<file path="src/rtl/pipe_adder_hs.sv">
// Pipelined WIDTH-bit adder/subtractor: one CW-bit chunk per stage, carry rippled
// through stage registers, valid/ready handshake with whole-pipe stall.

module pipe_adder_hs_stage #(
  parameter int WIDTH = 8,
  parameter int CW    = 4,
  parameter int IDX   = 0
) (
  input  logic             clk,
  input  logic             rst_n,
  input  logic             en_i,
  input  logic             vld_i,
  input  logic [WIDTH-1:0] a_i,
  input  logic [WIDTH-1:0] b_i,
  input  logic [WIDTH-1:0] s_i,
  input  logic             c_i,
  output logic             vld_o,
  output logic [WIDTH-1:0] a_o,
  output logic [WIDTH-1:0] b_o,
  output logic [WIDTH-1:0] s_o,
  output logic             c_o,
  output logic             ovf_o
);
  localparam int LO = IDX * CW;

  logic [CW:0]      sum;
  logic [WIDTH-1:0] s_d;
  logic             ovf_d;

  logic             vld_q;
  logic [WIDTH-1:0] a_q, b_q, s_q;
  logic             c_q, ovf_q;

  assign sum = {1'b0, a_i[LO +: CW]} + {1'b0, b_i[LO +: CW]} + {{CW{1'b0}}, c_i};

  // Only the last stage's ovf is consumed; there the MSB of s_d is final.
  always_comb begin
    s_d          = s_i;
    s_d[LO +: CW] = sum[CW-1:0];
    ovf_d        = (a_i[WIDTH-1] == b_i[WIDTH-1]) && (s_d[WIDTH-1] != a_i[WIDTH-1]);
  end

  always_ff @(posedge clk or negedge rst_n) begin
    if (!rst_n) begin
      vld_q <= 1'b0;
      a_q   <= '0;
      b_q   <= '0;
      s_q   <= '0;
      c_q   <= 1'b0;
      ovf_q <= 1'b0;
    end else if (en_i) begin
      vld_q <= vld_i;
      // Bubbles leave the data untouched so results stay stable and never X.
      if (vld_i) begin
        a_q   <= a_i;
        b_q   <= b_i;
        s_q   <= s_d;
        c_q   <= sum[CW];
        ovf_q <= ovf_d;
      end
    end
  end

  assign vld_o = vld_q;
  assign a_o   = a_q;
  assign b_o   = b_q;
  assign s_o   = s_q;
  assign c_o   = c_q;
  assign ovf_o = ovf_q;

  logic unused_ok;
  assign unused_ok = ^s_i[LO +: CW];
endmodule

module pipe_adder_hs #(
  parameter int WIDTH  = 8,
  parameter int STAGES = 2
) (
  input  logic             clk,
  input  logic             rst_n,
  input  logic             in_valid,
  output logic             in_ready,
  input  logic [WIDTH-1:0] a,
  input  logic [WIDTH-1:0] b,
  input  logic             c,
  input  logic             sub,
  output logic             out_valid,
  input  logic             out_ready,
  output logic [WIDTH-1:0] s,
  output logic             cy,
  output logic             ovf
);
  localparam int CW = WIDTH / STAGES;

  generate
    if (WIDTH < 1 || STAGES < 1 || (WIDTH % STAGES) != 0) begin : g_bad_cfg
      $error("pipe_adder_hs: WIDTH must be >= 1 and divisible by STAGES");
    end
  endgenerate

  // Index 0 is the conditioned input; index k is the register of stage k.
  logic [STAGES:0]            vld_pipe;
  logic [STAGES:0]            c_pipe;
  logic [STAGES:0][WIDTH-1:0] a_pipe, b_pipe, s_pipe;
  logic [STAGES:1]            ovf_pipe;
  logic                       stall;

  assign stall = vld_pipe[STAGES] && !out_ready;

  // Subtract as a + ~b + ~c: borrow-in inverts into carry-in, cy reads as NOT borrow.
  assign vld_pipe[0] = in_valid;
  assign a_pipe[0]   = a;
  assign b_pipe[0]   = sub ? ~b : b;
  assign c_pipe[0]   = sub ? ~c : c;
  assign s_pipe[0]   = '0;

  genvar k;
  generate
    for (k = 1; k <= STAGES; k++) begin : g_stage
      pipe_adder_hs_stage #(
        .WIDTH (WIDTH),
        .CW    (CW),
        .IDX   (k - 1)
      ) u_stage (
        .clk   (clk),
        .rst_n (rst_n),
        .en_i  (!stall),
        .vld_i (vld_pipe[k-1]),
        .a_i   (a_pipe[k-1]),
        .b_i   (b_pipe[k-1]),
        .s_i   (s_pipe[k-1]),
        .c_i   (c_pipe[k-1]),
        .vld_o (vld_pipe[k]),
        .a_o   (a_pipe[k]),
        .b_o   (b_pipe[k]),
        .s_o   (s_pipe[k]),
        .c_o   (c_pipe[k]),
        .ovf_o (ovf_pipe[k])
      );
    end
  endgenerate

  assign in_ready  = !stall;
  assign out_valid = vld_pipe[STAGES];
  assign s         = s_pipe[STAGES];
  assign cy        = c_pipe[STAGES];
  assign ovf       = ovf_pipe[STAGES];

  logic unused_ok;
  assign unused_ok = ^{a_pipe[STAGES], b_pipe[STAGES], ovf_pipe};
endmodule

</file>
<file path="config.mk">
export PLATFORM = asap7
export DESIGN_NAME = pipe_adder_hs
export DESIGN_NICKNAME = d
export VERILOG_FILES = /design/src/rtl/pipe_adder_hs.sv
export SDC_FILE = /design/constraint.sdc
export NUM_CORES = 1
export LEC_CHECK = 0
export BUFFER_PORTS_ARGS = -buffer_cell BUFx4_ASAP7_75t_R
export CAP_MARGIN = 10
export CORE_ASPECT_RATIO = 0.8
export CORE_MARGIN = 1.5
export CORE_UTILIZATION = 46
export CORNER = BC
export CTS_CLUSTER_DIAMETER = 25
export DETAILED_ROUTE_END_ITERATION = 12
export PLACE_DENSITY = 0.75
export SETUP_SLACK_MARGIN = 10.0
export SYNTH_ARGS = -nofsm -noshare
export SYNTH_HDL_FRONTEND = slang
export SYNTH_SLANG_ARGS = --single-unit
</file>
<file path="constraint.sdc">
# times in ps, capacitances in fF
create_clock -name clk -period 270 [get_ports clk]
set_input_delay 54 -clock clk [delete_from_list [all_inputs] [get_ports clk]]
set_output_delay 54 -clock clk [all_outputs]
set_load 2 [all_outputs]
</file>
<file path="asap7_excerpts/config.mk">
# From asap7/config.mk (excerpt)
# The design's config.mk overrides what is set with ?=.
export DONT_USE_CELLS          = *x1p*_ASAP7* *xp*_ASAP7*
export DONT_USE_CELLS          += SDF* ICG*
export PLACE_DENSITY ?= 0.60
export MIN_ROUTING_LAYER       ?= M2
export MIN_CLK_ROUTING_LAYER   ?= M4
export MAX_ROUTING_LAYER       ?= M7
</file>
<file path="asap7_excerpts/tech.lef">
# From asap7/lef/asap7_tech_1x_201209.lef (excerpt)
LAYER M1
  TYPE ROUTING ;
  DIRECTION VERTICAL ;
  PITCH 0.036 ;
  WIDTH 0.018 ;
END M1
LAYER M2
  TYPE ROUTING ;
  DIRECTION HORIZONTAL ;
  WIDTH 0.018 ;
  PITCH 0.045 0.036 ;
END M2
LAYER M3
  TYPE ROUTING ;
  DIRECTION VERTICAL ;
  PITCH 0.036 ;
  WIDTH 0.018 ;
END M3
LAYER M4
  TYPE ROUTING ;
  DIRECTION HORIZONTAL ;
  PITCH 0.048 ;
  WIDTH 0.024 ;
END M4
LAYER M5
  TYPE ROUTING ;
  DIRECTION VERTICAL ;
  PITCH 0.048 ;
  WIDTH 0.024 ;
END M5
LAYER M6
  TYPE ROUTING ;
  DIRECTION HORIZONTAL ;
  PITCH 0.064 ;
  WIDTH 0.032 ;
END M6
LAYER M7
  TYPE ROUTING ;
  DIRECTION VERTICAL ;
  PITCH 0.064 ;
  WIDTH 0.032 ;
  TYPE ROUTING ;
  DIRECTION VERTICAL ;
END M7
# From asap7/lef/asap7sc7p5t_28_R_1x_220121a.lef (excerpt)
SITE asap7sc7p5t
  CLASS CORE ;
  SIZE 0.054 BY 0.270 ;
END asap7sc7p5t
</file>
<file path="asap7_excerpts/setRC.tcl">
# From asap7/setRC.tcl (excerpt)
# kohm/um and fF/um, for estimates until the routed wires are extracted.
set_layer_rc -layer M2 -resistance 4.62311E-02 -capacitance 1.84542E-01
set_layer_rc -layer M3 -resistance 3.63251E-02 -capacitance 1.53955E-01
set_layer_rc -layer M4 -resistance 2.03083E-02 -capacitance 1.89434E-01
set_layer_rc -layer M5 -resistance 1.93005E-02 -capacitance 1.71593E-01
set_layer_rc -layer M6 -resistance 1.18619E-02 -capacitance 1.76146E-01
set_layer_rc -layer M7 -resistance 1.25311E-02 -capacitance 1.47030E-01
set_wire_rc -signal -resistance 3.23151E-02 -capacitance 1.73323E-01
set_wire_rc -clock -resistance 5.13971E-02 -capacitance 1.44549E-01
</file>
<file path="asap7_excerpts/cells.lib">
/* An excerpt, not the whole library; the values are those that the flow read. Cells: for some kinds
   of gate, the type with the most instances after synthesis of run 1. Some cells of the worst setup
   path after layout of run 1 are included. Some of that path's arcs have their delay table, with
   only the index points near the path's slews and loads. Of an arc's conditions, only those that
   set its delay on the path are kept. Units and nominal conditions, the same in each file, are
   given once. Other cells, attributes and tables are omitted. */
/* asap7/lib/NLDM/asap7sc7p5t_INVBUF_RVT_FF_nldm_220122.lib.gz */
library (asap7sc7p5t_INVBUF_RVT_FF_nldm_211120) {
  delay_model : table_lookup;
  capacitive_load_unit (1,ff);
  leakage_power_unit : "1pW";
  time_unit : "1ps";
  voltage_unit : "1V";
  input_threshold_pct_fall : 50;
  input_threshold_pct_rise : 50;
  nom_temperature : 0;
  nom_voltage : 0.77;
  output_threshold_pct_fall : 50;
  output_threshold_pct_rise : 50;
  slew_lower_threshold_pct_fall : 10;
  slew_lower_threshold_pct_rise : 10;
  slew_upper_threshold_pct_fall : 90;
  slew_upper_threshold_pct_rise : 90;
  operating_conditions (PVT_0P77V_0C) {
    process : 1;
    temperature : 0;
    voltage : 0.77;
  }
  lu_table_template (delay_template_7x7_x1) {
    variable_1 : input_net_transition;
    variable_2 : total_output_net_capacitance;
  }
  cell (INVx1_ASAP7_75t_R) {
    area : 0.04374;
    leakage_power () {
      value : 32.6162;
    }
    pin (Y) {
      direction : output;
      function : "!A";
      timing () {
        related_pin : "A";
        timing_sense : negative_unate;
        timing_type : combinational;
        cell_rise (delay_template_7x7_x1) {
          index_1 ("10, 20");
          index_2 ("2.88, 5.76, 11.52");
          values ( \
            "12.5882, 20.1878, 35.2695", \
            "16.0743, 23.6779, 38.7117" \
          );
        }
      }
    }
    pin (A) {
      direction : input;
      capacitance : 0.683716;
    }
  }
}
/* asap7/lib/NLDM/asap7sc7p5t_OA_RVT_FF_nldm_211120.lib.gz */
library (asap7sc7p5t_OA_RVT_FF_nldm_211120) {
  lu_table_template (delay_template_7x7_x1) {
    variable_1 : input_net_transition;
    variable_2 : total_output_net_capacitance;
  }
  cell (OA21x2_ASAP7_75t_R) {
    area : 0.10206;
    leakage_power () {
      value : 118.393;
    }
    pin (Y) {
      direction : output;
      function : "(A1 * B) + (A2 * B)";
      timing () {
        related_pin : "B";
        timing_sense : positive_unate;
        timing_type : combinational;
        when : "(A1 * !A2)";
        cell_rise (delay_template_7x7_x1) {
          index_1 ("10, 20");
          index_2 ("1.44, 2.88");
          values ( \
            "17.1387, 19.688", \
            "18.9316, 21.4773" \
          );
        }
      }
    }
    pin (A1) {
      direction : input;
      capacitance : 0.618357;
    }
    pin (A2) {
      direction : input;
      capacitance : 0.64849;
    }
    pin (B) {
      direction : input;
      capacitance : 0.636321;
    }
  }
}
/* asap7/lib/NLDM/asap7sc7p5t_SIMPLE_RVT_FF_nldm_211120.lib.gz */
library (asap7sc7p5t_SIMPLE_RVT_FF_nldm_250407) {
  lu_table_template (delay_template_7x7) {
    variable_1 : input_net_transition;
    variable_2 : total_output_net_capacitance;
  }
  cell (FAx1_ASAP7_75t_R) {
    area : 0.20412;
    pin (CON) {
      direction : output;
      function : "(!A * !B) + (!A * !CI) + (!B * !CI)";
      timing () {
        related_pin : "B";
        timing_sense : negative_unate;
        timing_type : combinational;
        when : "(A * !CI)";
        cell_fall (delay_template_7x7) {
          index_1 ("20, 40");
          index_2 ("1.44, 2.88, 5.76, 11.52");
          values ( \
            "19.5495, 25.5166, 37.1757, 60.2426", \
            "24.6017, 31.4497, 43.2832, 66.3856" \
          );
        }
      }
    }
    pin (SN) {
      direction : output;
      function : "(A * B * !CI) + (A * !B * CI) + (!A * B * CI) + (!A * !B * !CI)";
      timing () {
        related_pin : "CI";
        timing_sense : non_unate;
        timing_type : combinational;
        cell_fall (delay_template_7x7) {
          index_1 ("10, 20");
          index_2 ("0.72, 1.44");
          values ( \
            "27.638, 36.8233", \
            "30.5261, 39.8049" \
          );
        }
      }
    }
    pin (A) {
      direction : input;
      capacitance : 2.04328;
    }
    pin (B) {
      direction : input;
      capacitance : 2.24198;
    }
    pin (CI) {
      direction : input;
      capacitance : 1.65129;
    }
  }
  cell (MAJx2_ASAP7_75t_R) {
    area : 0.13122;
    pin (Y) {
      direction : output;
      function : "(A * B) + (A * C) + (B * C)";
      timing () {
        related_pin : "C";
        timing_sense : positive_unate;
        timing_type : combinational;
        when : "(!A * B)";
        cell_fall (delay_template_7x7) {
          index_1 ("5, 10, 20, 40");
          index_2 ("1.44, 2.88");
          values ( \
            "19.4787, 22.0238", \
            "20.8327, 23.3755", \
            "23.2751, 25.8125", \
            "27.2151, 29.8201" \
          );
        }
      }
    }
    pin (A) {
      direction : input;
      capacitance : 0.660089;
    }
    pin (B) {
      direction : input;
      capacitance : 1.2507;
    }
    pin (C) {
      direction : input;
      capacitance : 1.07706;
    }
  }
  cell (NAND2x1_ASAP7_75t_R) {
    area : 0.08748;
    cell_leakage_power : 73.0228;
    leakage_power () {
      value : 73.0228;
    }
    pin (Y) {
      direction : output;
      function : "(!A) + (!B)";
      timing () {
        related_pin : "A";
        timing_sense : negative_unate;
        timing_type : combinational;
        cell_rise (delay_template_7x7) {
          index_1 ("20, 40");
          index_2 ("0.72, 1.44");
          values ( \
            "12.2943, 14.6909", \
            "16.4925, 19.5726" \
          );
        }
      }
    }
    pin (A) {
      direction : input;
      capacitance : 1.07898;
    }
    pin (B) {
      direction : input;
      capacitance : 1.08055;
    }
  }
}
/* asap7/lib/NLDM/asap7sc7p5t_SEQ_RVT_FF_nldm_220123.lib */
library (asap7sc7p5t_SEQ_RVT_FF_nldm_220123) {
  lu_table_template (delay_template_7x7) {
    variable_1 : input_net_transition;
    variable_2 : total_output_net_capacitance;
  }
  cell (DFFASRHQNx1_ASAP7_75t_R) {
    area : 0.37908;
    leakage_power () {
      value : 190.671;
    }
    pin (QN) {
      direction : output;
      function : "IQN";
      timing () {
        related_pin : "CLK";
        timing_sense : non_unate;
        timing_type : rising_edge;
        cell_fall (delay_template_7x7) {
          index_1 ("20, 40");
          index_2 ("0.72, 1.44");
          values ( \
            "40.8568, 44.7739", \
            "45.0069, 48.9207" \
          );
        }
      }
    }
    pin (CLK) {
      direction : input;
      capacitance : 0.503152;
    }
    pin (D) {
      direction : input;
      capacitance : 0.623429;
    }
    pin (RESETN) {
      direction : input;
      capacitance : 0.802909;
    }
    pin (SETN) {
      direction : input;
      capacitance : 1.16446;
    }
    ff (IQN,IQNN) {
      clear : "!SETN";
      clocked_on : "CLK";
      next_state : "!D";
      preset : "!RESETN";
    }
  }
}
</file>
### The excerpt's cells in the synthesized netlist of run 1

Cells by type:

| cell type | count | total area (um2) |
|---|---|---|
| DFFASRHQNx1 | 25 | 9.477 |
| INVx1 | 19 | 0.831 |
| NAND2x1 | 14 | 1.225 |
| OA21x2 | 11 | 1.123 |
| FAx1 | 5 | 1.021 |
| MAJx2 | 5 | 0.656 |
| other types (24) | 57 | 6.707 |
| all cells | 136 | 21.039 |

### Cell delays on the worst setup path of the routed design of run 1

With extracted wires. A load is pins plus wire; the timer also models wire resistance, so a delay can differ from the table's value at that load.

| launch | value |
|---|---|
| kind | register -> register |
| clock arrival at the launching flip-flop | 37.6 ps |

Arcs:

| cell type | arc | transitions | input wire delay (ps) | input transition (ps) | fanout | output load (fF) | cell delay (ps) | arrival at the output (ps) |
|---|---|---|---|---|---|---|---|---|
| DFFASRHQNx1 | CLK to QN | rise to fall | 0.0 | 33.1 | 1 | 0.74 | 43.7 | 81.2 |
| INVx1 | A to Y | fall to rise | 0.1 | 14.2 | 2 | 3.40 | 15.3 | 96.6 |
| FAx1 | B to CON | rise to fall | 0.3 | 23.6 | 2 | 3.12 | 27.4 | 124.3 |
| MAJx2 | C to Y | fall to fall | 0.3 | 39.3 | 1 | 1.18 | 26.6 | 151.2 |
| MAJx2 | C to Y | fall to fall | 0.1 | 8.8 | 2 | 2.27 | 21.9 | 173.2 |
| INVx2 | A to Y | fall to rise | 0.2 | 11.5 | 2 | 2.48 | 8.2 | 181.6 |
| FAx1 | CI to SN | rise to fall | 0.2 | 10.4 | 1 | 1.12 | 32.7 | 214.5 |
| NAND2x1 | A to Y | fall to rise | 0.1 | 26.5 | 1 | 0.71 | 13.6 | 228.3 |
| OA21x2 | B to Y | rise to rise | 0.1 | 16.3 | 1 | 0.71 | 17.0 | 245.3 |

| end of the path | value |
|---|---|
| arrival | 245.3 ps |
| required time | 298.2 ps |
| path slack | 52.8 ps |

==> results.tsv, run 1 <==
metric	value	unit
outcome	finished, final reports clean	
simple-gate share of the synthesized area	14.8	%
Psw	0.000174	W
mapped cell area	21.0	µm²
Slew HR	76.7	%
Finish-stage setup viols	0	
cts hold-fix bufs	0	
gr usage total	4.56	%
Pint	0.000341	W
final hold vios	0	
Clk pwr share	12.2	%
maximum fanout along the worst path	2	
Wirelength per Cell	1.44	µm
largest family of logic cells by synthesized area	simple AND/OR/NAND/NOR gates	
n_diodes	0	
syn avg cell area	0.155	µm²
Worst-Margin Slew	74.4	ps
area delta synth->final	25.8	%
Synth warnings	1	
most instantiated cells after synthesis	25 x DFFASRHQNx1, 19 x INVx1, 14 x NAND2x1	
crit path time final	217	ps
worst-path cell chain	INVx1 -> FAx1 -> MAJx2 -> MAJx2 -> INVx2 -> FAx1 -> NAND2x1 -> OA21x2	
worst min path class	in2async	
grt ovf	0	
post-synthesis cell type count	30	
adder-cell area share of the yosys netlist	7.97	%
largest net degree at the start of global routing	26	
CTS H-tree depth	1	
Yosys reg bits	25	
share of post-route cells with drive strength above 1	40.4	%
Critical Path RT	298	ps
f_max	4600	MHz
Layout Skew	3.39	ps
Detailed Route WL	339	µm
Core Area	42.6	µm²
Cells after Synth	136	
final hold slack	18.4	ps
register area share after synthesis	45.0	%
final setup TNS	0	ps
maximum root-to-sink buffer count	2	
IO Port Bufs	33	
Power Density	19500	nW/µm²
die span in x	10.6	µm
# rows	21	
Critical Path Source Type	flop	
CTS resizes	0	
maxcap violations	0	
global-route wire length before repair	566	µm
Routed Antenna Nets	0	
Flop pwr share	40.5	%
GP Congestion	0.493	
DR pass1 iterations	2	
number of global-route vias before repair	1229	
RSZ-0062 raised after global routing	false	
period utilization	80.4	%
CTS tree	built	
Initial Utilization	49.4	%
most common cell in the netlist	DFFASRHQNx1	
filler cell count in the final layout	224	
Setup CP Type	reg2reg	
Layout Nets	221	
crit end category	flop	
ys async rst share	100	%
Via Count	1291	
Via-to-Cell Ratio	5.49	
die area	95.6	µm²
main flop type after synthesis	DFFASRHQNx1	
Pins Over Slew Limit	0	
Synth top area share	45.0	%
Reg2Reg Depth	8	
post-synthesis xor/xnor area fraction	10.7	%
CTS buffer count	3	
ranking of synthesized cells by area	DFFASRHQNx1 45%, NAND2x1 5.8%, OA21x2 5.3%, XNOR2x2 5.3%, FAx1 4.9%	
root buffer cell	BUFx2	
clock-pin slew on the worst setup and hold paths	33	ps
drt initial violations	36	
DR DRC count	0	
post-layout util	62.2	%
Compound-Gate Fraction of Synth Area	14.1	%
Clk Latency, worst-skew pair	37	ps
# Post-CTS Setup Buffers	0	
max incr delay on CP	44	ps
io pins	34	
CTS Sinks	25	
CP max-delay cell	DFFASRHQNx1	
HPWL after DPL	282	µm
die height	9.05	µm
Static Leak	14.2	nW
worst path arrival time	245	ps
post-synth top area cell	DFFASRHQNx1	
switching share of total power	33.8	%
Gate power share	47.3	%
maximum vdd drop	5.93	mV
## final cells by class
cell class	count	area, µm²	share of cell area (%)
repair buffers	33	3.37	12.7
tie cells	25	1.09	4.13
flip-flops and latches	25	9.48	35.8
inverters	21	0.977	3.69
clock buffers	3	0.219	0.826
clock inverters	1	0.0875	0.331
well taps	42	1.22	4.63
multi-input cells	85	10.0	37.9
## worst max-delay path: cells and delay by family, from the launching register on
family / cells / cell delay [ps]
adders and majority gates: 4 / 109
DFF: 1 / 44
buffers and inverters: 2 / 24
AOI/OAI and AO/OA: 1 / 17
and+or+nand+nor: 1 / 14
## worst paths after layout
check / from / to / slack [ps]
worst min-delay path: rst_n / g_stage[1].u_stage.b_o[6] / 18
worst max register to register: g_stage[1].u_stage.b_o[4] / g_stage[2].u_stage.s_o[7] / 53
worst min register to register: g_stage[1].u_stage.s_o[1] / g_stage[1].u_stage.s_o[1] / 42
max in group asynchronous: rst_n / g_stage[1].u_stage.s_o[0] / 237
min in group clk: a[5] / g_stage[1].u_stage.a_o[5] / 31
worst max-delay path: g_stage[1].u_stage.b_o[4] / g_stage[2].u_stage.s_o[7] / 53
## power by group through the flow
stage / sequential [W] / clock (W) / combinational (W)
final: 0.000209 / 0.0000626 / 0.000244
after global routing: 0.000211 / 0.0000675 / 0.000256
after CTS: 0.000209 / 0.0000639 / 0.000247
after detailed placement: 0.000213 / 0 / 0.000246
after global placement: 0.000213 / 0 / 0.000244
after floorplan: 0.000211 / 0 / 0.000176
## registers in the layout, summed over array words and instances, names as in the netlist
signal,cells
g_stage.u_stage.b_o,4
g_stage.u_stage.s_o,12
g_stage.u_stage.c_o,2
g_stage.u_stage.vld_o,2
g_stage.u_stage.ovf_o,1
g_stage.u_stage.a_o,4
## kinds of logic after synthesis
| kind of cell | count (synthesis) |
|---|---|
| AND/OR/NAND/NOR | 33 |
| adder cells (fa/ha/maj) | 10 |
| other | 1 |
| XOR/XNOR | 14 |
| AO/OA/AOI/OAI | 28 |
| buffers and inverters | 25 |
| flip-flops | 25 |
## placed cells by master (no fill, tap or decap), types with 5 or more instances in the layout
master       count
INVx1           19
OA21x2          11
XNOR2x2          7
TIEHIx1         25
NAND2x1         14
MAJx2            5
XOR2x2           6
BUFx4           33
DFFASRHQNx1     25
FAx1             5
AO21x1          10
## metal layers
layer  track usage [%]  vias up  wire length (µm)
M7                   0        -                 0
M6                   0        0                 0
M5                1.73        0                13
M4                1.73       18                32
M3                9.09       76               161
M2                9.79      692               132
M1                   -      505                 -
## metrics by stage
| step | area [µm²] | instances | total power, W | setup WS, ps |
|---|---|---|---|---|
| 3_3_place_gp | 26.2 | 231 | 0.000457 | 30.7 |
| 4_1_cts | 26.5 | 235 | 0.000520 | 51.2 |
| 6_report | 26.5 | 235 | 0.000515 | 52.8 |
| 5_1_grt | 26.5 | 235 | 0.000535 | 42.3 |
| 2_1_floorplan | 22.1 | 160 | 0.000388 | 48.2 |
| 3_5_place_dp | 26.2 | 231 | 0.000460 | 28.3 |
No activity file was read; power rests on OpenSTA's default activity.
==> run 2: changes to the inputs <==
ABC_AREA = 1   (was not set)
clock period = 200 ps   (was 270 ps; I/O delays follow)
==> results.tsv, run 2 <==
metric	value	unit	change
IO Port Bufs	33		unchanged
Critical Path Source Type	flop		
CTS H-tree depth	1		unchanged
Routed Antenna Nets	0		unchanged
GP Congestion	0.486		-1.3%
crit path time final	198	ps	-19.3 ps
worst path arrival time	221	ps	-24 ps
Synth warnings	1		unchanged
main flop type after synthesis	DFFASRHQNx1		
most instantiated cells after synthesis	25 x DFFASRHQNx1, 22 x AO21x1, 20 x INVx1, 20 x NOR2x1, 9 x XOR2x2		
Via-to-Cell Ratio	5.24		-4.6%
Initial Utilization	49.4	%	about the same
Synth top area share	45.1	%	about the same
CTS tree	built		
# rows	21		unchanged
HPWL after DPL	283	µm	+0.43%
Layout Nets	234		+5.9%
maxcap violations	0		unchanged
share of post-route cells with drive strength above 1	33.5	%	-6.9 points
grt ovf	0		unchanged
DR DRC count	0		unchanged
CTS Sinks	25		unchanged
root buffer cell	BUFx2		
area delta synth->final	29.5	%	
Clk Latency, worst-skew pair	36	ps	about the same
ys async rst share	100	%	unchanged
worst min path class	in2async		
global-route wire length before repair	595	µm	+5.1%
max reg flops	12		unchanged
Via Count	1300		+0.70%
Critical Path RT	223	ps	-75 ps
commonest non-fill, non-tap cell in the layout	BUFx4		
period utilization	98.9	%	+19 points
die span in x	10.6	µm	about the same
clock-pin slew on the worst setup and hold paths	30	ps	-3 ps
crit end category	flop		
most frequent cells in the layout	33 x BUFx4, 25 x DFFASRHQNx1, 25 x TIEHIx1, 22 x AO21x1, 20 x NOR2x1		
mapped cell area	21.0	µm²	about the same
maximum vdd drop	7.20	mV	+21%
io pins	34		unchanged
CTS buffer count	3		unchanged
drt initial violations	36		unchanged
most common cell in the netlist	DFFASRHQNx1		
Detailed Route WL	338	µm	-0.29%
filler cell count in the final layout	230		+2.7%
cts hold-fix bufs	0		unchanged
register area share after synthesis	45.1	%	about the same
Core Area	42.6	µm²	unchanged
Setup CP Type	reg2reg		
syn avg cell area	0.149	µm²	-3.6%
ranking of synthesized cells by area	DFFASRHQNx1 45%, AO21x1 9.2%, NOR2x1 8.3%, XOR2x2 6.9%, FAx1 4.9%		
Layout Skew	3.62	ps	+0.237 ps
largest net degree at the start of global routing	26		unchanged
post-synth top area cell	DFFASRHQNx1		
post-route cell area	27.2	µm²	+2.9%
n_diodes	0		unchanged
number of global-route vias before repair	1287		+4.7%
final hold vios	0		unchanged
die area	95.5	µm²	about the same
area post-placement	26.7	µm²	+2.0%
Worst-Margin Slew	49.0	ps	-25.4 ps
Static Leak	13.7	nW	-3.4%
Tot Pwr	0.000705	W	+37%
outcome	finished, final reports clean		
maximum fanout along the worst path	2		unchanged
maximum root-to-sink buffer count	2		unchanged
Slew HR	84.7	%	+7.9 points
post-synthesis cell type count	26		-13%
f_max	5050	MHz	+9.8%
Cells after Synth	141		+3.7%
DR pass1 iterations	4		+2
Pins Over Slew Limit	0		unchanged
die height	9.05	µm	about the same
Wirelength per Cell	1.36	µm	-5.5%
gr usage total	4.79	%	+0.22 points
Power Density	25900	nW/µm²	+33%
RSZ-0062 raised after global routing	true		
Yosys reg bits	25		unchanged
Finish-stage setup viols	0		unchanged
-- run 2: cells by family (layout without fill, tap and decap cells) --
family / count (synthesis) / after routing / share of synthesized area (%)
AND/OR/NAND/NOR: 35 / 35 / 15.4
AO/OA/AOI/OAI: 34 / 34 / 15.7
buffers and inverters: 26 / 67 / 7.14
flip-flops: 25 / 25 / 45.1
XOR/XNOR: 15 / 15 / 11.7
adder cells (fa/ha/maj): 5 / 5 / 4.85
other: 1 / 25 / 0.208
-- run 2: repair_timing --
action                                  in CTS  in global routing
setup buffers                                3                  0
gates cloned                                 0                  0
gates resized for setup                      1                  0
pin swaps                                    3                  5
endpoints found under the setup margin       1                  2
-- run 2: final cells by class --
class	instances	area [µm²]	area share (%)
multi-input combinational	89	10.0	36.7
inverter	23	1.11	4.07
timing repair buffer	40	4.04	14.8
tie	25	1.09	4.01
sequential	25	9.48	34.8
tap	42	1.22	4.50
clock buffer	4	0.292	1.07
-- run 2: critical path: stages, from the launching register on --
cell,delay (ps)
DFFASRHQNx1,46
INVx1,11
FAx1,24
BUFx6f,18
AOI21x1,6
OA21x2,21
FAx1,34
NOR2x1,10
AO21x1,12
-- run 2: final timing paths --
kind	depth (start not counted)	slack [ps]	end	from
min in group clk	2	19	g_stage[1].u_stage.a_o[6]	a[6]
worst min-delay path	1	6	g_stage[2].u_stage.c_o	rst_n
worst min register to register	1	47	g_stage[2].u_stage.vld_o	g_stage[1].u_stage.vld_o
worst max-delay path	8	2	g_stage[2].u_stage.s_o[7]	g_stage[1].u_stage.b_o[4]
worst max register to register	8	2	g_stage[2].u_stage.s_o[7]	g_stage[1].u_stage.b_o[4]
max in group asynchronous	1	177	g_stage[1].u_stage.a_o[5]	rst_n
-- run 2: layer usage --
metal / GRT usage (%) / wire length (µm) / vias to the layer above / share of wire, %
M3: 9.49 / 161 / 66 / 48
M6: 0 / 0 / 0 / 0
M2: 10.2 / 128 / 693 / 38
M4: 1.78 / 30 / 18 / 8.9
M1: - / - / 523 / -
M5: 1.91 / 17 / 0 / 5.0
M7: 0 / 0 / - / 0
-- run 2: power breakdown --
part	switching [W]	total, W	internal (W)
clock network	0.0000538	0.0000807	0.0000269
logic	0.000153	0.000342	0.000189
registers	0.0000395	0.000282	0.000242
-- run 2: per-stage QoR --
step | TNS, ps | utilization, % | setup WS (ps) | std cells | hold slack (ps)
final | 0 | 64.0 | 2.12 | 248 | 6.49
after global routing | -2.81 | 64.0 | -2.81 | 248 | 5.74
after CTS | 0 | 64.0 | 3.12 | 248 | 7.48
after detailed placement | 0 | 62.7 | 0.102 | 241 | 47.0
after global placement | 0 | 62.7 | 3.79 | 241 | 45.9
after floorplan | 0 | - | 2.27 | 165 | 23.1
==> run 3: changes to the inputs <==
SETUP_SLACK_MARGIN = not set   (was 10.0)
==> results.tsv, run 3 (synthesized netlist as in run 2, its figures left out) <==
metric	value	unit	change
Critical Path RT	227	ps	+4 ps
most frequent cells in the layout	33 x BUFx4, 25 x DFFASRHQNx1, 25 x TIEHIx1, 22 x AO21x1, 20 x NOR2x1		
max reg flops	12		unchanged
Initial Utilization	49.4	%	unchanged
final setup TNS	0	ps	unchanged
CTS buffer count	3		unchanged
Layout Nets	234		unchanged
die span in x	10.6	µm	unchanged
post-route cell area	27.2	µm²	-0.21%
outcome	finished, final reports clean		
RSZ-0062 raised after global routing	true		
Wirelength per Cell	1.38	µm	+1.5%
crit path time final	195	ps	-2.64 ps
drt initial violations	47		+31%
CTS H-tree depth	1		unchanged
clock-pin slew on the worst setup and hold paths	32	ps	+2 ps
area delta synth->final	29.3	%	
Static Leak	13.6	nW	-0.53%
GP Congestion	0.483		-0.80%
final hold vios	0		unchanged
io pins	34		unchanged
Setup CP Type	reg2reg		
gr usage total	4.71	%	-0.081 points
worst min path class	in2async		
# rows	21		unchanged
Pins Over Slew Limit	0		unchanged
Layout Skew	4.26	ps	+0.636 ps
wire length on M4	35	µm	+17%
Placement Setup Slack	-1.61	ps	-1.71 ps
maximum root-to-sink buffer count	2		unchanged
DR pass1 iterations	2		-2
CTS Sinks	25		unchanged
Detailed Route WL	343	µm	+1.5%
maximum vdd drop	7.57	mV	+5.1%
grt ovf	0		unchanged
Critical Path Source Type	flop		
share of post-route cells with drive strength above 1	33.5	%	unchanged
Slew HR	84.7	%	about the same
commonest non-fill, non-tap cell in the layout	BUFx4		
root buffer cell	BUFx2		
die area	95.5	µm²	unchanged
area post-placement	26.6	µm²	-0.22%
maximum fanout along the worst path	3		+1
filler cell count in the final layout	230		unchanged
WL M2	123	µm	-3.9%
Finish-stage setup viols	0		unchanged
M3 wire len	162	µm	+0.62%
Power Density	26000	nW/µm²	+0.45%
die height	9.05	µm	unchanged
largest net degree at the start of global routing	26		unchanged
global-route wire length before repair	588	µm	-1.2%
worst path arrival time	223	ps	+2 ps
IO Port Bufs	33		unchanged
f_max	5120	MHz	+1.4%
DR DRC count	0		unchanged
Worst-Margin Slew	49.0	ps	-0.0253 ps
maxcap violations	0		unchanged
n_diodes	0		unchanged
HPWL after DPL	292	µm	+3.3%
period utilization	97.6	%	-1.3 points
Via Count	1332		+2.5%
Core Area	42.6	µm²	unchanged
Via-to-Cell Ratio	5.37		+2.5%
crit end category	flop		
number of global-route vias before repair	1320		+2.6%
Setup WS post-layout	4.76	ps	+2.64 ps
Routed Antenna Nets	0		unchanged
CTS tree	built		
highest routed layer	M5		
Clk Latency, worst-skew pair	37	ps	about the same
run 3: worst max-delay path, stage by stage (launching register included):
cell and delay (ps):
DFFASRHQNx1 47, INVx1 13, FAx1 17, BUFx3 19
AOI21x1 8, OA21x2 23, FAx1 35, NOR2x1 10
AO21x1 12
run 3: final cells by class:
cell class	instances	area, µm²	share of cell area [%]
inverter	23	1.11	4.08
sequential	25	9.48	34.9
timing repair buffer	40	3.98	14.6
tap	42	1.22	4.51
tie	25	1.09	4.02
multi-input combinational	89	10.0	36.8
clock buffer	4	0.292	1.07
run 3: per-stage QoR:
| step | total power [W] | instances | hold slack [ps] | util (%) |
|---|---|---|---|---|
| 6_report | 0.000706 | 248 | 4.74 | 63.9 |
| 5_1_grt | 0.000733 | 248 | 5.09 | 63.9 |
| 4_1_cts | 0.000703 | 245 | 6.53 | 63.2 |
| 3_5_place_dp | 0.000624 | 241 | 46.7 | 62.5 |
| 3_3_place_gp | 0.000619 | 241 | 46.2 | 62.5 |
| 2_1_floorplan | 0.000518 | 165 | 23.1 | - |
run 3: final timing paths:
check                                         startpoint                         to  cells past startpoint  slack, ps
max in group asynchronous                          rst_n  g_stage[1].u_stage.b_o[5]                      1        178
worst max register to register    g_stage[1].u_stage.c_o  g_stage[2].u_stage.s_o[7]                      8          5
worst max-delay path              g_stage[1].u_stage.c_o  g_stage[2].u_stage.s_o[7]                      8          5
worst min register to register  g_stage[1].u_stage.vld_o   g_stage[1].u_stage.vld_o                      1         47
worst min-delay path                               rst_n  g_stage[2].u_stage.s_o[1]                      1          5
min in group clk                                    a[6]  g_stage[1].u_stage.a_o[6]                      2         18
run 3: repair_timing:
action                                  4_1_cts  5_1_grt
hold buffers                                  0        0
endpoints found under the setup margin        0        1
setup buffers                                 0        3
gates resized for setup                       0        1
endpoints found under the hold margin         0        0
run 3: routing by layer:
metal  vias up  global-route usage, %
M3          71                   9.26
M1         523                      -
M6           0                      0
M5           0                   2.14
M4          20                   2.08
M2         718                   9.65
M7           -                      0
run 3: where the power goes:
part / switching [W] / internal [W] / total (W)
registers: 0.0000394 / 0.000242 / 0.000282
clock network: 0.0000555 / 0.0000269 / 0.0000824
logic: 0.000154 / 0.000188 / 0.000342
